## src/rtl/botsw_nonoverlap_ctrl_pkg.sv

```systemverilog
// Shared types and helpers for the buck non-overlap controller.
package botsw_ctrl_pkg;

  localparam int DT_W_DEF = 4;
  localparam int MB_W_DEF = 3;

  typedef enum logic [2:0] {
    ST_IDLE   = 3'd0,
    ST_TOP_ON = 3'd1,
    ST_DT_TB  = 3'd2,
    ST_BOT_ON = 3'd3,
    ST_DT_BT  = 3'd4,
    ST_FLT    = 3'd5
  } state_t;

  // A programmed dead time of 0 still yields one both-off cycle.
  function automatic int unsigned eff_dt(input int unsigned dt);
    return (dt == 0) ? 1 : dt;
  endfunction

endpackage

```

## src/rtl/botsw_nonoverlap_ctrl_if.sv

```systemverilog
// Control/status bundle between the PWM loop and the non-overlap controller.
interface botsw_nonoverlap_ctrl_if #(
  parameter int DT_W = botsw_ctrl_pkg::DT_W_DEF
) ();
  logic            EN;
  logic            PWM;
  logic            ZCD;
  logic            FAULT;
  logic            CLR_FAULT;
  logic [DT_W-1:0] DT_TB;
  logic [DT_W-1:0] DT_BT;
  logic            TOP_EN;
  logic            BOT_EN;
  logic            FAULT_LATCH;
  logic [2:0]      STATE;

  modport master (
    output EN, PWM, ZCD, FAULT, CLR_FAULT, DT_TB, DT_BT,
    input  TOP_EN, BOT_EN, FAULT_LATCH, STATE
  );

  modport slave (
    input  EN, PWM, ZCD, FAULT, CLR_FAULT, DT_TB, DT_BT,
    output TOP_EN, BOT_EN, FAULT_LATCH, STATE
  );
endinterface

```

## src/rtl/botsw_nonoverlap_ctrl_dt_timer.sv

```systemverilog
// Loadable down-counter used for both dead-time intervals.
module dt_timer #(
  parameter int W = 4
) (
  input  logic         CLK,
  input  logic         RST,
  input  logic         LOAD,
  input  logic [W-1:0] VAL,
  output logic         DONE
);
  logic [W-1:0] cnt;

  // Load wins over counting; the counter parks at 0 once expired.
  always_ff @(posedge CLK) begin
    if (RST)              cnt <= '0;
    else if (LOAD)        cnt <= VAL;
    else if (cnt != '0)   cnt <= cnt - 1'b1;
  end

  assign DONE = (cnt == W'(1));
endmodule

```

## src/rtl/botsw_nonoverlap_ctrl.sv

```systemverilog
// Non-overlap controller: PWM -> registered top/bottom enables with dead
// times, bottom min-on, diode emulation and a sticky fault latch.
module botsw_nonoverlap_ctrl
  import botsw_ctrl_pkg::*;
#(
  parameter int DT_W    = DT_W_DEF,
  parameter int MIN_BOT = 2,
  parameter int MB_W    = MB_W_DEF
) (
  input logic                   CLK,
  input logic                   RST,
  botsw_nonoverlap_ctrl_if.slave bus
);
  state_t          state, nxt;
  logic [MB_W-1:0] mb_cnt;
  logic            mb_done;
  logic            dt_load, dt_done;
  logic [DT_W-1:0] dt_val;
  logic            top_q, bot_q, flt_q;

  // Exit is allowed in the last min-on cycle so BOT_EN is high exactly
  // MIN_BOT cycles when a stop condition is already present on entry.
  assign mb_done = (mb_cnt <= MB_W'(1));

  dt_timer #(.W(DT_W)) u_dt (
    .CLK  (CLK),
    .RST  (RST),
    .LOAD (dt_load),
    .VAL  (dt_val),
    .DONE (dt_done)
  );

  // Next-state and dead-time load; FAULT overrides everything but RST.
  always_comb begin
    nxt     = state;
    dt_load = 1'b0;
    dt_val  = '0;
    if (bus.FAULT) begin
      nxt = ST_FLT;
    end else begin
      case (state)
        ST_IDLE:   if (bus.EN && bus.PWM) nxt = ST_TOP_ON;
        ST_TOP_ON: if (!bus.PWM || !bus.EN) begin
          nxt     = ST_DT_TB;
          dt_load = 1'b1;
          dt_val  = DT_W'(eff_dt(32'(bus.DT_TB)));
        end
        ST_DT_TB:  if (dt_done) begin
          if (!bus.EN)      nxt = ST_IDLE;
          else if (bus.PWM) nxt = ST_TOP_ON;
          else if (bus.ZCD) nxt = ST_IDLE;   // DCM: skip bottom pulse
          else              nxt = ST_BOT_ON;
        end
        ST_BOT_ON: if (mb_done && (bus.PWM || bus.ZCD || !bus.EN)) begin
          nxt     = ST_DT_BT;
          dt_load = 1'b1;
          dt_val  = DT_W'(eff_dt(32'(bus.DT_BT)));
        end
        ST_DT_BT:  if (dt_done) nxt = (bus.EN && bus.PWM) ? ST_TOP_ON : ST_IDLE;
        ST_FLT:    if (bus.CLR_FAULT) nxt = ST_IDLE;  // FAULT is 0 here
        default:   nxt = ST_IDLE;
      endcase
    end
  end

  // State and output registers; outputs decode the next state so they
  // change together with STATE and never glitch.
  always_ff @(posedge CLK) begin
    if (RST) begin
      state <= ST_IDLE;
      top_q <= 1'b0;
      bot_q <= 1'b0;
      flt_q <= 1'b0;
    end else begin
      state <= nxt;
      top_q <= (nxt == ST_TOP_ON);
      bot_q <= (nxt == ST_BOT_ON);
      flt_q <= (nxt == ST_FLT);
    end
  end

  // Bottom min-on counter, loaded on BOT_ON entry.
  always_ff @(posedge CLK) begin
    if (RST)                                         mb_cnt <= '0;
    else if (nxt == ST_BOT_ON && state != ST_BOT_ON) mb_cnt <= MB_W'(MIN_BOT);
    else if (state == ST_BOT_ON && mb_cnt != '0)     mb_cnt <= mb_cnt - 1'b1;
  end

  assign bus.TOP_EN      = top_q;
  assign bus.BOT_EN      = bot_q;
  assign bus.FAULT_LATCH = flt_q;
  assign bus.STATE       = state;
endmodule

```

## src/flat_wrapper.sv

```systemverilog
// flat-port wrapper written by rule: the top's interface ports become plain ports
module botsw_nonoverlap_ctrl_flat import botsw_ctrl_pkg::*;
#(
  parameter int DT_W    = DT_W_DEF,
  parameter int MIN_BOT = 2,
  parameter int MB_W    = MB_W_DEF
)
  (CLK, RST, bus_EN, bus_PWM, bus_ZCD, bus_FAULT, bus_CLR_FAULT, bus_DT_TB, bus_DT_BT, bus_TOP_EN, bus_BOT_EN, bus_FAULT_LATCH, bus_STATE);
  botsw_nonoverlap_ctrl_if #(.DT_W(DT_W)) bus_i ();
  input logic CLK;
  input logic RST;
  input wire logic [$bits(bus_i.EN)-1:0] bus_EN;
  input wire logic [$bits(bus_i.PWM)-1:0] bus_PWM;
  input wire logic [$bits(bus_i.ZCD)-1:0] bus_ZCD;
  input wire logic [$bits(bus_i.FAULT)-1:0] bus_FAULT;
  input wire logic [$bits(bus_i.CLR_FAULT)-1:0] bus_CLR_FAULT;
  input wire logic [$bits(bus_i.DT_TB)-1:0] bus_DT_TB;
  input wire logic [$bits(bus_i.DT_BT)-1:0] bus_DT_BT;
  output wire logic [$bits(bus_i.TOP_EN)-1:0] bus_TOP_EN;
  output wire logic [$bits(bus_i.BOT_EN)-1:0] bus_BOT_EN;
  output wire logic [$bits(bus_i.FAULT_LATCH)-1:0] bus_FAULT_LATCH;
  output wire logic [$bits(bus_i.STATE)-1:0] bus_STATE;
  assign bus_i.EN = bus_EN;
  assign bus_i.PWM = bus_PWM;
  assign bus_i.ZCD = bus_ZCD;
  assign bus_i.FAULT = bus_FAULT;
  assign bus_i.CLR_FAULT = bus_CLR_FAULT;
  assign bus_i.DT_TB = bus_DT_TB;
  assign bus_i.DT_BT = bus_DT_BT;
  assign bus_TOP_EN = bus_i.TOP_EN;
  assign bus_BOT_EN = bus_i.BOT_EN;
  assign bus_FAULT_LATCH = bus_i.FAULT_LATCH;
  assign bus_STATE = bus_i.STATE;
  botsw_nonoverlap_ctrl #(.DT_W(DT_W), .MIN_BOT(MIN_BOT), .MB_W(MB_W)) u_core (.CLK(CLK), .RST(RST), .bus(bus_i));
endmodule
```

## config.mk

```make
export PLATFORM = asap7
export DESIGN_NAME = botsw_nonoverlap_ctrl_flat
export DESIGN_NICKNAME = d
export VERILOG_FILES = /design/src/rtl/botsw_nonoverlap_ctrl_pkg.sv /design/src/rtl/botsw_nonoverlap_ctrl_if.sv /design/src/rtl/botsw_nonoverlap_ctrl_dt_timer.sv /design/src/rtl/botsw_nonoverlap_ctrl.sv /design/src/flat_wrapper.sv
export SDC_FILE = /design/constraint.sdc
export NUM_CORES = 1
export LEC_CHECK = 0
export ABC_AREA = 0
export BUFFER_PORTS_ARGS = -buffer_cell BUFx2_ASAP7_75t_R
export CORE_MARGIN = 1
export CORE_UTILIZATION = 25
export CORNER = BC
export CTS_CLUSTER_DIAMETER = 5
export DETAILED_ROUTE_END_ITERATION = 8
export GPL_TIMING_DRIVEN = 0
export PLACE_DENSITY = 0.46
export SYNTH_ARGS = -nofsm -noshare
export SYNTH_HDL_FRONTEND = slang
export SYNTH_SLANG_ARGS = --single-unit
```

## constraint.sdc

```tcl
# times in ps, capacitances in fF
create_clock -name CLK -period 250 [get_ports CLK]
set_input_delay 37.5 -clock CLK [delete_from_list [all_inputs] [get_ports CLK]]
set_output_delay 37.5 -clock CLK [all_outputs]
set_load 1 [all_outputs]
```

## asap7_excerpts/config.mk

```make
# Excerpt of asap7/config.mk
# A value set with ?= is a default, which the design's own settings replace.
export DONT_USE_CELLS          = *x1p*_ASAP7* *xp*_ASAP7*
export DONT_USE_CELLS          += SDF* ICG*
export MIN_ROUTING_LAYER       ?= M2
export MIN_CLK_ROUTING_LAYER   ?= M4
export MAX_ROUTING_LAYER       ?= M7
```

## asap7_excerpts/tech.lef

```lef
# Excerpt of asap7/lef/asap7_tech_1x_201209.lef
LAYER M1
  TYPE ROUTING ;
  DIRECTION VERTICAL ;
  PITCH 0.036 ;
  WIDTH 0.018 ;
END M1
LAYER M2
  TYPE ROUTING ;
  DIRECTION HORIZONTAL ;
  WIDTH 0.018 ;
  PITCH 0.045 0.036 ;
END M2
LAYER M3
  TYPE ROUTING ;
  DIRECTION VERTICAL ;
  PITCH 0.036 ;
  WIDTH 0.018 ;
END M3
LAYER M4
  TYPE ROUTING ;
  DIRECTION HORIZONTAL ;
  PITCH 0.048 ;
  WIDTH 0.024 ;
END M4
LAYER M5
  TYPE ROUTING ;
  DIRECTION VERTICAL ;
  PITCH 0.048 ;
  WIDTH 0.024 ;
END M5
LAYER M6
  TYPE ROUTING ;
  DIRECTION HORIZONTAL ;
  PITCH 0.064 ;
  WIDTH 0.032 ;
END M6
LAYER M7
  TYPE ROUTING ;
  DIRECTION VERTICAL ;
  PITCH 0.064 ;
  WIDTH 0.032 ;
  TYPE ROUTING ;
  DIRECTION VERTICAL ;
END M7
# Excerpt of asap7/lef/asap7sc7p5t_28_R_1x_220121a.lef
SITE asap7sc7p5t
  CLASS CORE ;
  SIZE 0.054 BY 0.270 ;
END asap7sc7p5t
```

## asap7_excerpts/setRC.tcl

```tcl
# Excerpt of asap7/setRC.tcl
# kohm/um and fF/um, for estimates until the routed wires are extracted.
set_layer_rc -layer M2 -resistance 4.62311E-02 -capacitance 1.84542E-01
set_layer_rc -layer M3 -resistance 3.63251E-02 -capacitance 1.53955E-01
set_layer_rc -layer M4 -resistance 2.03083E-02 -capacitance 1.89434E-01
set_layer_rc -layer M5 -resistance 1.93005E-02 -capacitance 1.71593E-01
set_layer_rc -layer M6 -resistance 1.18619E-02 -capacitance 1.76146E-01
set_layer_rc -layer M7 -resistance 1.25311E-02 -capacitance 1.47030E-01
set_wire_rc -signal -resistance 3.23151E-02 -capacitance 1.73323E-01
set_wire_rc -clock -resistance 5.13971E-02 -capacitance 1.44549E-01
```

## asap7_excerpts/cells.lib

```liberty
/* Excerpt of the cell library that the flow read, with its values unchanged. It holds, for a
   selection of cell families, the type with the most instances after synthesis (run 1). Some cells
   of the worst setup path after synthesis (run 1) are included. Some of that path's arcs have their
   delay table, with only the index points near the path's slews and loads. Where several tables fit
   an arc's edges, the slowest sets its delay; tables that set no delay on this path are left out.
   The other tables are samples, cut to their first index points. All files have the units and
   conditions of the first. Everything else is left out. */
/* asap7/lib/NLDM/asap7sc7p5t_AO_RVT_FF_nldm_211120.lib.gz */
library (asap7sc7p5t_AO_RVT_FF_nldm_211120) {
  delay_model : table_lookup;
  capacitive_load_unit (1,ff);
  leakage_power_unit : "1pW";
  time_unit : "1ps";
  voltage_unit : "1V";
  nom_temperature : 0;
  nom_voltage : 0.77;
  operating_conditions (PVT_0P77V_0C) {
    process : 1;
    temperature : 0;
    voltage : 0.77;
  }
  lu_table_template (delay_template_7x7_x1) {
    variable_1 : input_net_transition;
    variable_2 : total_output_net_capacitance;
  }
  cell (AO32x1_ASAP7_75t_R) {
    area : 0.11664;
    pin (Y) {
      direction : output;
      function : "(A1 * A2 * A3) + (B1 * B2)";
      timing () {
        related_pin : "B1";
        timing_sense : positive_unate;
        timing_type : combinational;
        when : "(A1 * A2 * !A3 * B2)";
        cell_fall (delay_template_7x7_x1) {
          index_1 ("10, 20, 40");
          index_2 ("0.72, 1.44");
          values ( \
            "21.7358, 24.1981", \
            "24.8288, 27.2882", \
            "30.4874, 32.9445" \
          );
        }
      }
    }
    pin (A1) {
      direction : input;
      capacitance : 0.555933;
      rise_capacitance : 0.551033;
      fall_capacitance : 0.555933;
    }
    pin (A2) {
      direction : input;
      capacitance : 0.469737;
      rise_capacitance : 0.469737;
      fall_capacitance : 0.466388;
    }
    pin (A3) {
      direction : input;
      capacitance : 0.517448;
      rise_capacitance : 0.517448;
      fall_capacitance : 0.513832;
    }
    pin (B1) {
      direction : input;
      capacitance : 0.485909;
      rise_capacitance : 0.485159;
      fall_capacitance : 0.485909;
    }
    pin (B2) {
      direction : input;
      capacitance : 0.443089;
      rise_capacitance : 0.443089;
      fall_capacitance : 0.437955;
    }
  }
  cell (AOI21x1_ASAP7_75t_R) {
    area : 0.11664;
    leakage_power () {
      value : 80.7926;
    }
    pin (Y) {
      direction : output;
      function : "(!A1 * !B) + (!A2 * !B)";
    }
    pin (A1) {
      direction : input;
      capacitance : 1.23979;
      rise_capacitance : 1.22328;
      fall_capacitance : 1.23979;
    }
    pin (A2) {
      direction : input;
      capacitance : 1.08977;
      rise_capacitance : 1.08884;
      fall_capacitance : 1.08977;
    }
    pin (B) {
      direction : input;
      capacitance : 1.24162;
      rise_capacitance : 1.24162;
      fall_capacitance : 1.23913;
    }
  }
}
/* asap7/lib/NLDM/asap7sc7p5t_INVBUF_RVT_FF_nldm_220122.lib.gz */
library (asap7sc7p5t_INVBUF_RVT_FF_nldm_211120) {
  cell (INVx1_ASAP7_75t_R) {
    area : 0.04374;
    leakage_power () {
      value : 32.6162;
    }
    pin (Y) {
      direction : output;
      function : "!A";
    }
    pin (A) {
      direction : input;
      capacitance : 0.683716;
      rise_capacitance : 0.683678;
      fall_capacitance : 0.683716;
    }
  }
}
/* asap7/lib/NLDM/asap7sc7p5t_OA_RVT_FF_nldm_211120.lib.gz */
library (asap7sc7p5t_OA_RVT_FF_nldm_211120) {
  lu_table_template (delay_template_7x7_x1) {
    variable_1 : input_net_transition;
    variable_2 : total_output_net_capacitance;
  }
  cell (OA211x2_ASAP7_75t_R) {
    area : 0.11664;
    pin (Y) {
      direction : output;
      function : "(A1 * B * C) + (A2 * B * C)";
      timing () {
        related_pin : "B";
        timing_sense : positive_unate;
        timing_type : combinational;
        when : "(A1 * A2 * C)";
        cell_fall (delay_template_7x7_x1) {
          index_1 ("5, 10");
          index_2 ("1.44, 2.88, 5.76");
          values ( \
            "25.5709, 28.4498, 33.0229", \
            "27.1545, 30.0301, 34.6137" \
          );
        }
      }
    }
    pin (A1) {
      direction : input;
      capacitance : 0.541166;
      rise_capacitance : 0.536639;
      fall_capacitance : 0.541166;
    }
    pin (A2) {
      direction : input;
      capacitance : 0.570419;
      rise_capacitance : 0.570067;
      fall_capacitance : 0.570419;
    }
    pin (B) {
      direction : input;
      capacitance : 0.437017;
      rise_capacitance : 0.437017;
      fall_capacitance : 0.430291;
    }
    pin (C) {
      direction : input;
      capacitance : 0.447261;
      rise_capacitance : 0.447261;
      fall_capacitance : 0.439142;
    }
  }
}
/* asap7/lib/NLDM/asap7sc7p5t_SIMPLE_RVT_FF_nldm_211120.lib.gz */
library (asap7sc7p5t_SIMPLE_RVT_FF_nldm_250407) {
  lu_table_template (delay_template_7x7) {
    variable_1 : input_net_transition;
    variable_2 : total_output_net_capacitance;
  }
  cell (AND2x4_ASAP7_75t_R) {
    area : 0.1458;
    pin (Y) {
      direction : output;
      function : "(A * B)";
      timing () {
        related_pin : "B";
        timing_sense : positive_unate;
        timing_type : combinational;
        cell_fall (delay_template_7x7) {
          index_1 ("20, 40");
          index_2 ("2.88, 5.76");
          values ( \
            "18.1853, 20.4022", \
            "22.8465, 25.1844" \
          );
        }
      }
    }
    pin (A) {
      direction : input;
      capacitance : 1.12829;
      rise_capacitance : 1.12829;
      fall_capacitance : 1.10568;
    }
    pin (B) {
      direction : input;
      capacitance : 1.0873;
      rise_capacitance : 1.08537;
      fall_capacitance : 1.0873;
    }
  }
  cell (OR3x1_ASAP7_75t_R) {
    area : 0.08748;
    cell_leakage_power : 72.8067;
    leakage_power () {
      value : 72.8067;
    }
    pin (Y) {
      direction : output;
      function : "(A) + (B) + (C)";
      timing () {
        related_pin : "C";
        timing_sense : positive_unate;
        timing_type : combinational;
        cell_fall (delay_template_7x7) {
          index_1 ("5, 10, 20");
          index_2 ("0.72, 1.44, 2.88");
          values ( \
            "19.7481, 22.3152, 26.5745", \
            "20.6325, 23.1986, 27.4568", \
            "22.3352, 24.8895, 29.1497" \
          );
        }
      }
    }
    pin (A) {
      direction : input;
      capacitance : 0.653695;
      rise_capacitance : 0.653695;
      fall_capacitance : 0.652467;
    }
    pin (B) {
      direction : input;
      capacitance : 0.613187;
      rise_capacitance : 0.60146;
      fall_capacitance : 0.613187;
    }
    pin (C) {
      direction : input;
      capacitance : 0.646268;
      rise_capacitance : 0.633163;
      fall_capacitance : 0.646268;
    }
  }
}
/* asap7/lib/NLDM/asap7sc7p5t_SEQ_RVT_FF_nldm_220123.lib */
library (asap7sc7p5t_SEQ_RVT_FF_nldm_220123) {
  lu_table_template (delay_template_7x7) {
    variable_1 : input_net_transition;
    variable_2 : total_output_net_capacitance;
  }
  power_lut_template (passive_power_template_7x1) {
    variable_1 : input_transition_time;
  }
  cell (DFFHQNx1_ASAP7_75t_R) {
    area : 0.2916;
    leakage_power () {
      value : 150.698;
    }
    pin (QN) {
      direction : output;
      function : "IQN";
      timing () {
        related_pin : "CLK";
        timing_sense : non_unate;
        timing_type : rising_edge;
        cell_fall (delay_template_7x7) {
          index_1 ("5, 10");
          index_2 ("5.76, 11.52");
          values ( \
            "50.4255, 65.2031", \
            "51.954, 66.7169" \
          );
        }
      }
    }
    pin (CLK) {
      direction : input;
      capacitance : 0.52201;
      rise_capacitance : 0.517449;
      fall_capacitance : 0.52201;
      internal_power () {
        when : "(!D * !QN)";
        fall_power (passive_power_template_7x1) {
          index_1 ("5, 10");
          values ( \
            "0.729938, 0.724046" \
          );
        }
      }
    }
    pin (D) {
      direction : input;
      capacitance : 0.62135;
      rise_capacitance : 0.62135;
      fall_capacitance : 0.619256;
    }
    ff (IQN,IQNN) {
      clocked_on : "CLK";
      next_state : "!D";
    }
  }
}
```

**Use of the excerpt's cells after synthesis (run 1)**

Cells by type:

| cell | count | area (um2) |
|---|---|---|
| INVx1 | 14 | 0.612 |
| DFFHQNx1 | 13 | 3.791 |
| AOI21x1 | 7 | 0.816 |
| OR3x1 | 7 | 0.612 |
| AO32x1 | 5 | 0.583 |
| OA211x2 | 5 | 0.583 |
| AND2x4 | 2 | 0.292 |
| types not in the excerpt (25) | 49 | 5.468 |
| total | 102 | 12.758 |

**Worst setup path after synthesis (run 1), arc by arc**

OpenSTA, ideal clock, no wires.

- Path type: reg-to-reg
- Launch clock arrival: 0.0 ps

Arcs:

| cell | pins | edge in and out | input slew (ps) | fanout | load (fF) | cell delay (ps) | output arrival (ps) |
|---|---|---|---|---|---|---|---|
| DFFHQNx1 | CLK to QN | rise to fall | 0.0 | 5 | 6.08 | 49.7 | 49.7 |
| AND2x4 | B to Y | fall to fall | 39.7 | 2 | 1.37 | 21.5 | 71.3 |
| OA211x2 | B to Y | fall to fall | 6.4 | 6 | 3.77 | 30.3 | 101.6 |
| AO32x1 | B1 to Y | fall to fall | 17.0 | 1 | 0.65 | 23.7 | 125.2 |
| OR3x1 | C to Y | fall to fall | 8.5 | 1 | 0.43 | 19.3 | 144.6 |
| OA211x2 | B to Y | fall to fall | 7.2 | 1 | 0.62 | 24.6 | 169.2 |

- Data arrival time: 169.2 ps
- Data required time: 239.9 ps
- Path slack: 70.7 ps

==> impl_metrics.py, run 1 <==
metrics = {
    "run": {
        "cap_violations": 0,
    },
    "drt": {
        "finalWirelength_um": 251,
        "drt-pass1-iter-count": 2,
        "drt-initial-drc-count": 7,
        "ant_nets": 0,
        "vias": 1001,
        "viasPerCell": 5.66,
        "drc": 0,
        "avgRoutedWirePerCell_um": 1.42,
    },
    "setup_path": {
        "crit_type": "flop to flop",
        "endpoint_kind": "flop",
        "cpMostUsedCell": "OA211x2",
        "crit_chain": "AND2x4 > OA211x2 > AO32x1 > OR3x1 > OA211x2",
        "cp_slowest_cell": "DFFHQNx1",
        "slowest_delay_ps": 56,
        "startpoint_type": "flop",
        "crit_fanout": 6,
        "critPathArrivalTime_ps": 214,
        "required_ps": 280,
    },
    "clock_network": {
        "postCtsHoldBufs": 0,
        "cts_buffers": 3,
        "clock_path_buffers": 2,
        "cts_setup_buffers": 0,
        "cts_tree": "done",
        "ctsResizeCount": 0,
        "clk_pin_slew_ps": 17,
        "cts_max_level": 1,
        "insertion_delay_ps": 31,
        "clockRootBuffer": "BUFx2",
        "clock-sinks": 13,
    },
    "yosys": {
        "synth_cell_types": 32,
        "ys_seq_area_frac": 0.297,
        "avgSynthCellArea_um2": 0.125,
        "ys_ff_latch": 13,
        "syn-num-nets": 117,
        "synth_cells": 102,
        "synth_warnings": 1,
        "syn_area_um2": 12.8,
    },
    "global_route": {
        "overflow": 0,
        "grt_max_degree": 11,
        "track_usage": 0.0384,
        "grt_pass1_vias": 1021,
        "grt_pass1_wl_um": 421,
    },
    "sta": {
        "slew_violations": 0,
        "period_share": 0.738,
        "tightest_slew_ps": 50.6,
        "skew_ps": 2.03,
        "period_needed_ps": 184,
        "fmax_mhz": 5420,
        "holdWs_ps": 18.1,
        "setup_tns_ps": 0,
        "setup_viol": 0,
        "rsz0062_at_grt": "no",
        "relSlewSlack": 0.842,
        "worst_slack_ps": 65.6,
        "hold_viol": 0,
    },
    "cells_and_area": {
        "areaGrowthSynthToFinish_pct": 25.0,
        "seq_area_um2": 3.79,
        "final_layout_size_suffix_gt1_frac": 0.400,
        "n_antenna_cell": 0,
        "stdcell_count": 177,
        "multi_input_area_um2": 7.92,
        "fillCellCount": 261,
        "nets": 141,
    },
    "floorplanning": {
        "io_pins": 21,
        "die_area_um2": 83.6,
        "rows": 26,
        "start_util": 0.257,
        "core_um2": 49.7,
        "fp.dieW_um": 9.14,
        "die_y_um": 9.14,
    },
    "placement": {
        "io_buffers": 19,
        "hpwl_um": 209,
        "dp_worst_setup_slack_ps": 60.8,
        "place_congestion": 0.483,
        "dp.cells": 173,
    },
    "hold_path": {
        "hold_path_class": "primary input to flop",
    },
    "pwr": {
        "power.density_nw_per_um2": 12100,
        "power.total_uw": 193,
        "leakage_nw": 9.55,
        "ir_worst_vdd_mv": 2.26,
    },
    "run_status": {
        "status": "finished clean",
    },
}
-- layer usage --
metal	up-vias	share of wire	global-route usage	routed length, um
M7	-	0	0	0
M5	0	0.036	0.0105	9
M1	412	-	-	-
M6	0	0	0	0
M2	538	0.41	0.0778	102
M4	12	0.064	0.0206	16
M3	39	0.49	0.0773	122
-- layout by cell type, fill, tap and decap left out, drive strengths merged, types with 2 or more instances in the layout --
master  instances
NOR2            6
INV            17
AND2            7
AND4            2
AND3            7
OR3            10
AOI21           7
AO31            2
OA211           5
AO32            5
AO21            4
AOI221          2
NAND2           5
BUF            25
DFFHQN         13
-- cell type report --
cell class | count | share of cell area
repair buffers | 19 | 0.0868
clock buffers | 4 | 0.0183
plain buffers | 2 | 0.0137
flip-flops and latches | 13 | 0.238
inverters | 17 | 0.0521
multi-input cells | 70 | 0.496
well taps | 52 | 0.0951
-- power by group --
group          switching [mW]  leakage (nW)  total, mW  internal (mW)
clock                  0.0257         0.174     0.0470         0.0213
sequential            0.00729          2.12     0.0928         0.0855
combinational          0.0262          7.26     0.0536         0.0274
-- worst paths after layout --
path | startpoint | endpoint | slack [ps] | depth (start not counted)
worst max-delay path | u_core.bus.STATE[1] | u_core.u_dt.cnt[1] | 66 | 5
worst min-delay path | RST | u_core.mb_cnt[1] | 18 | 2
worst max register to register | u_core.bus.STATE[1] | u_core.u_dt.cnt[1] | 66 | 5
worst min register to register | u_core.mb_cnt[2] | u_core.mb_cnt[2] | 46 | 2
-- logic make-up (layout without fill, tap and decap cells) --
kind of cell	after synthesis	in the layout	share of synthesized area
AO/OA/AOI/OAI	29	29	0.294
flip-flops	13	13	0.297
AND/OR/NAND/NOR	40	40	0.314
XOR/XNOR	1	1	0.0126
buffers and inverters	19	42	0.0823
-- cells in the mapped netlist --
| cell | number | area, um^2 |
|---|---|---|
| NOR2x1 | 6 | 0.525 |
| INVx3 | 1 | 0.0729 |
| AOI21x1 | 7 | 0.816 |
| INVx1 | 14 | 0.612 |
| AOI221x1 | 2 | 0.408 |
| BUFx6f | 1 | 0.146 |
| OAI21x1 | 1 | 0.117 |
| XOR2x2 | 1 | 0.160 |
| OR3x2 | 1 | 0.102 |
| AND4x2 | 1 | 0.117 |
| AND2x2 | 5 | 0.437 |
| OA211x2 | 5 | 0.583 |
| AO32x1 | 5 | 0.583 |
| AO221x1 | 1 | 0.146 |
| BUFx2 | 1 | 0.0729 |
| AND3x4 | 1 | 0.204 |
| DFFHQNx1 | 13 | 3.79 |
| NAND2x1 | 5 | 0.437 |
| AND2x4 | 2 | 0.292 |
| AOI211x1 | 1 | 0.175 |
| INVx2 | 1 | 0.0583 |
| OR3x4 | 2 | 0.262 |
| AO31x2 | 2 | 0.467 |
| AND3x1 | 6 | 0.525 |
| OR3x1 | 7 | 0.612 |
| AND5x1 | 1 | 0.117 |
| AND4x1 | 1 | 0.102 |
| INVx4 | 1 | 0.0875 |
| OA21x2 | 1 | 0.102 |
| NOR3x1 | 1 | 0.160 |
| OR4x2 | 1 | 0.117 |
| AO21x1 | 4 | 0.350 |
-- worst max-delay path: cells and delay by family (launching register included) --
kind	cells	cell delay, ps
AOI/OAI and AO/OA	3	82
DFF	1	56
and+or+nand+nor	2	43
-- per-stage QoR --
| stage | instance area, um^2 | utilization |
|---|---|---|
| 3_5_place_dp | 15.7 | 0.315 |
| 3_3_place_gp | 15.7 | 0.315 |
| 5_1_grt | 16.0 | 0.321 |
| 2_1_floorplan | 12.8 | - |
| 6_report | 16.0 | 0.321 |
| 4_1_cts | 16.0 | 0.321 |
-- sequential cells by signal (all words and copies together), names as in the netlist --
| register | cells |
|---|---|
| u_core.bus.TOP_EN | 1 |
| u_core.u_dt.cnt | 4 |
| u_core.bus.STATE | 3 |
| u_core.bus.BOT_EN | 1 |
| u_core.mb_cnt | 3 |
| u_core.bus.FAULT_LATCH | 1 |
No activity file was read; power rests on OpenSTA's default activity.
==> inputs of run 2 (changes only) <==
--- a/config.mk
+++ b/config.mk
@@ -5,7 +5,7 @@
 export SDC_FILE = /design/constraint.sdc
 export NUM_CORES = 1
 export LEC_CHECK = 0
-export ABC_AREA = 0
+export ABC_AREA = 1
 export BUFFER_PORTS_ARGS = -buffer_cell BUFx2_ASAP7_75t_R
 export CORE_MARGIN = 1
 export CORE_UTILIZATION = 25
==> constraint.sdc (replaced) <==
# times in ps, capacitances in fF
create_clock -name CLK -period 185 [get_ports CLK]
set_input_delay 27.75 -clock CLK [delete_from_list [all_inputs] [get_ports CLK]]
set_output_delay 27.75 -clock CLK [all_outputs]
set_load 1 [all_outputs]
==> impl_metrics.py, run 2 <==
metrics = {
    "yosys": {
        "synth_cell_types": 25,
        "syn_area_um2": 14.8,
        "yosys.area.top_type_share": 0.257,
        "synth_cells": 127,
        "synth_top_cell_by_area": "DFFHQNx1",
        "syn-num-nets": 142,
        "synthArstFlopShare": 0,
        "synth_common_cells": "INVx1 (22), NOR2x1 (17), NAND2x1 (15)",
        "ys_ff_latch": 13,
        "yosys.area_share.adder": 0,
        "yosysMostFrequentCell": "INVx1",
        "avgSynthCellArea_um2": 0.116,
        "synth-xor-area-share": 0.0217,
        "synth_warnings": 1,
        "yosys.area_share.simple": 0.339,
        "synth_compound_area_frac": 0.282,
        "ys_seq_area_frac": 0.257,
        "synthFlopType": "DFFHQNx1",
        "synthTopCellsByArea": "DFFHQNx1 (26%), AOI21x1 (10%), NOR2x1 (10%), NAND2x1 (8.9%), OAI21x1 (8.7%)",
        "synth_comb_area_leader": "simple AND/OR/NAND/NOR gates",
    },
    "global_route": {
        "track_usage": 0.0363,
        "grt_pass1_wl_um": 428,
        "grt_pass1_vias": 1025,
        "overflow": 0,
        "grt_max_degree": 9,
    },
    "drt": {
        "drt-pass1-iter-count": 2,
        "finalWirelength_um": 249,
        "drt-initial-drc-count": 5,
        "vias": 1010,
        "drc": 0,
        "routed-wl-m4_um": 20,
        "wl_m2_um": 106,
        "wl_m3_um": 117,
        "avgRoutedWirePerCell_um": 1.20,
        "viasPerCell": 4.88,
        "ant_nets": 0,
    },
    "sta": {
        "skew_ps": 2.41,
        "tightest_slew_ps": 49.0,
        "period_share": 0.945,
        "fmax_mhz": 5720,
        "slew_violations": 0,
        "setup_viol": 0,
        "holdWs_ps": 9.24,
        "relSlewSlack": 0.847,
        "hold_viol": 0,
        "rsz0062_at_grt": "no",
        "period_needed_ps": 175,
    },
    "setup_path": {
        "slowest_delay_ps": 57,
        "r2r_end": "u_core.u_dt.cnt[1]",
        "rrSetupSlack_ps": 10,
        "worstSetupEndpoint": "u_core.u_dt.cnt[1]",
        "r2r_cells": 6,
        "cp.depth": 6,
        "path_delay_family": "flip-flops",
        "critPathArrivalTime_ps": 197,
        "path_buf_inv": 1,
        "endpoint_kind": "flop",
        "crit_type": "flop to flop",
        "crit_chain": "AND2x2 > NAND2x1 > AOI21x1 > BUFx6f > NAND2x1 > AOI21x1",
        "crit_start": "u_core.bus.STATE[1]",
        "cp_slowest_cell": "DFFHQNx1",
        "r2r_start": "u_core.bus.STATE[1]",
        "required_ps": 207,
        "startpoint_type": "flop",
        "crit_fanout": 5,
    },
    "clock_network": {
        "clk_pin_slew_ps": 18,
        "cts_tree": "done",
        "insertion_delay_ps": 31,
        "clock_path_buffers": 2,
        "postCtsHoldBufs": 0,
        "cts_max_level": 1,
        "cts_buffers": 3,
        "clock-sinks": 13,
        "clockRootBuffer": "BUFx2",
    },
    "hold_path": {
        "hold_path_class": "primary input to flop",
    },
    "floorplanning": {
        "die_area_um2": 93.7,
        "fp.dieW_um": 9.68,
        "core_um2": 57.6,
        "start_util": 0.256,
        "die_y_um": 9.68,
        "io_pins": 21,
        "rows": 28,
    },
    "cells_and_area": {
        "final_common_cell": "BUFx2",
        "final_cell_mix": "BUFx2 (23), INVx1 (22), NOR2x1 (17)",
        "nets": 167,
        "final_layout_size_suffix_gt1_frac": 0.291,
        "largest_reg_flops": 4,
        "regMostFlops": "u_core.u_dt.cnt",
        "stdcell_area_um2": 18.2,
        "n_antenna_cell": 0,
        "areaGrowthSynthToFinish_pct": 23.4,
    },
    "placement": {
        "placed_area_um2": 17.8,
        "place_congestion": 0.497,
        "hpwl_um": 228,
        "io_buffers": 19,
    },
    "pwr": {
        "power.total_uw": 382,
        "power.density_nw_per_um2": 21000,
        "leakage_nw": 10.2,
        "ir_worst_vdd_mv": 4.28,
    },
    "run": {
        "cap_violations": 0,
    },
    "run_status": {
        "status": "finished clean",
    },
}
## run 2: power by group
group | internal [mW] | switching, mW
registers | 0.132 | 0.0172
logic | 0.0723 | 0.0974
clock network | 0.0287 | 0.0346
## run 2: logic make-up after synthesis
logic type      Yosys count
compound gates           36
flops                    13
buf+inv                  28
xor+xnor                  2
simple gates             48
## run 2: metrics by stage
step,utilization,cells,worst slack [ps],setup TNS [ps]
6_report,0.316,207,10.2,0
5_1_grt,0.316,207,5.07,0
4_1_cts,0.314,206,2.01,0
3_5_place_dp,0.309,202,-0.226,-0.226
3_3_place_gp,0.309,202,-0.146,-0.146
2_1_floorplan,-,127,10.4,0
## run 2: how the worst min path moves through the flow
stage              start                     end  cells past startpoint
2_1_floorplan  bus_FAULT  u_core.bus.FAULT_LATCH                      2
3_3_place_gp         RST        u_core.mb_cnt[1]                      2
3_5_place_dp         RST        u_core.mb_cnt[1]                      2
4_1_cts              RST        u_core.mb_cnt[1]                      2
5_1_grt              RST        u_core.mb_cnt[1]                      2
6_report             RST        u_core.mb_cnt[1]                      2
## run 2: routing by layer
layer,GRT usage,share of wire
M2,0.0784,0.43
M3,0.0712,0.47
M4,0.0221,0.080
M5,0.00423,0.016
M6,0,0
M7,0,0
## run 2: what timing repair did
item	CTS	global route
setup endpoints to repair	0	2
setup buffers	0	1
resized for setup	0	0
## run 2: area by class of cell
class | count | area, um^2
plain buffers | 2 | 0.233
clock buffers | 4 | 0.292
fillers | 303 | 39.4
inverters | 26 | 1.25
multi-input cells | 86 | 9.48
flip-flops and latches | 13 | 3.79
well taps | 56 | 1.63
repair buffers | 20 | 1.53
==> inputs of run 3 (changes only) <==
--- a/config.mk
+++ b/config.mk
@@ -8,12 +8,12 @@
 export ABC_AREA = 1
 export BUFFER_PORTS_ARGS = -buffer_cell BUFx2_ASAP7_75t_R
 export CORE_MARGIN = 1
-export CORE_UTILIZATION = 25
+export CORE_UTILIZATION = 55
 export CORNER = BC
 export CTS_CLUSTER_DIAMETER = 5
 export DETAILED_ROUTE_END_ITERATION = 8
 export GPL_TIMING_DRIVEN = 0
-export PLACE_DENSITY = 0.46
+export PLACE_DENSITY = 0.82
 export SYNTH_ARGS = -nofsm -noshare
 export SYNTH_HDL_FRONTEND = slang
 export SYNTH_SLANG_ARGS = --single-unit
==> impl_metrics.py, run 3 (same netlist as run 2, synthesis figures left out) <==
metrics = {
    "run_status": {
        "status": "finished clean",
    },
    "floorplanning": {
        "fp.dieW_um": 7.18,
        "die_y_um": 7.18,
        "rows": 18,
        "core_um2": 24.9,
        "start_util": 0.592,
        "die_area_um2": 51.5,
        "io_pins": 21,
    },
    "placement": {
        "dp.cells": 182,
        "place_congestion": 0.525,
        "dp_worst_setup_slack_ps": 1.18,
        "hpwl_um": 218,
        "io_buffers": 19,
        "placed_area_um2": 17.2,
    },
    "setup_path": {
        "rrSetupSlack_ps": 10,
        "r2r_start": "u_core.bus.STATE[2]",
        "required_ps": 214,
        "r2r_cells": 8,
        "r2r_end": "u_core.bus.TOP_EN",
        "endpoint_kind": "flop",
        "crit_type": "flop to flop",
        "critPathArrivalTime_ps": 204,
        "startpoint_type": "flop",
        "crit_fanout": 8,
    },
    "sta": {
        "relSlewSlack": 0.843,
        "setup_viol": 0,
        "period_needed_ps": 175,
        "slew_violations": 0,
        "period_share": 0.948,
        "skew_ps": 2.07,
        "setup_tns_ps": 0,
        "rsz0062_at_grt": "no",
        "hold_viol": 0,
        "tightest_slew_ps": 50.4,
        "fmax_mhz": 5700,
        "worst_slack_ps": 9.54,
    },
    "cells_and_area": {
        "regMostFlops": "u_core.u_dt.cnt",
        "final_common_cell": "BUFx2",
        "post-route-util": 0.709,
        "nets": 168,
        "largest_reg_flops": 4,
        "stdcell_count": 188,
        "n_antenna_cell": 0,
        "fillCellCount": 148,
        "areaGrowthSynthToFinish_pct": 19.8,
        "final_layout_size_suffix_gt1_frac": 0.303,
        "final_cell_mix": "BUFx2 (23), INVx1 (22), NOR2x1 (17)",
        "stdcell_area_um2": 17.7,
    },
    "clock_network": {
        "clock-sinks": 13,
        "clockRootBuffer": "BUFx2",
        "clock_path_buffers": 2,
        "postCtsHoldBufs": 0,
        "insertion_delay_ps": 30,
        "clk_pin_slew_ps": 17,
        "cts_tree": "done",
        "cts_buffers": 3,
        "cts_max_level": 1,
    },
    "pwr": {
        "leakage_nw": 10.2,
        "ir_worst_vdd_mv": 11.3,
        "power.density_nw_per_um2": 21700,
    },
    "global_route": {
        "track_usage": 0.0663,
        "grt_pass1_vias": 1122,
        "grt_pass1_wl_um": 437,
        "overflow": 0,
        "grt_max_degree": 9,
    },
    "drt": {
        "finalWirelength_um": 239,
        "avgRoutedWirePerCell_um": 1.27,
        "vias": 1031,
        "viasPerCell": 5.48,
        "drt-pass1-iter-count": 2,
        "wl_m2_um": 79,
        "drt-initial-drc-count": 15,
        "routed-wl-m4_um": 28,
        "ant_nets": 0,
        "wl_m3_um": 123,
        "drc": 0,
    },
    "hold_path": {
        "hold_depth": 2,
        "hold_path_class": "primary input to flop",
        "min_from": "RST",
        "min_to": "u_core.mb_cnt[1]",
    },
    "run": {
        "cap_violations": 0,
    },
}
-- run 3: cell types whose count changed in the layout (fill, tap and decap cells not counted), sizes merged --
cell / before / now
BUF: 26 / 27
-- run 3: timing repair --
item / in CTS / in global routing
setup buffers: 0 / 2
endpoints found under the hold margin: 0 / 0
gates resized for setup: 0 / 1
endpoints found under the setup margin: 0 / 2
-- run 3: final cells by class --
class / instances / area [um^2] / share of cell area
multi-input cells: 86 / 9.48 / 0.536
flip-flops and latches: 13 / 3.81 / 0.215
inverters: 26 / 1.25 / 0.0710
clock buffers: 4 / 0.292 / 0.0165
well taps: 36 / 1.05 / 0.0594
repair buffers: 21 / 1.56 / 0.0883
plain buffers: 2 / 0.233 / 0.0132
-- run 3: layer usage --
layer	share of wire	track usage
M4	0.12	0.0385
M5	0.029	0.0176
M6	0	0
M7	0	0
M2	0.33	0.115
M3	0.51	0.150
-- run 3: critical path, cell delays in order (launching register included) --
cell,delay [ps]
DFFHQNx1,55
INVx4,11
NOR3x2,21
INVx2,15
OAI21x1,16
INVx1,10
AOI21x1,14
NOR2x1,13
AND2x4,16
-- run 3: report_power, final --
group | total (mW) | switching [mW] | internal (mW) | leakage, nW
registers | 0.149 | 0.0171 | 0.132 | 2.16
logic | 0.173 | 0.100 | 0.0724 | 7.88
clock network | 0.0622 | 0.0334 | 0.0287 | 0.174
-- run 3: through the flow --
stage | hold WS (ps) | power (mW)
after floorplan | 32.1 | 0.299
after global placement | 43.7 | 0.321
after detailed placement | 44.6 | 0.323
after CTS | 9.77 | 0.384
after global routing | 9.32 | 0.397
final | 9.78 | 0.384
-- run 3: how the worst max path moves through the flow --
stage | startpoint | end | depth (start not counted)
after floorplan | u_core.bus.STATE[1] | u_core.u_dt.cnt[3] | 6
after CTS | u_core.bus.STATE[1] | u_core.u_dt.cnt[1] | 6
after global placement | u_core.bus.STATE[1] | u_core.u_dt.cnt[3] | 6
after global routing | u_core.bus.STATE[2] | u_core.u_dt.cnt[0] | 6
after detailed placement | u_core.bus.STATE[1] | u_core.u_dt.cnt[3] | 6
final | u_core.bus.STATE[2] | u_core.bus.TOP_EN | 8
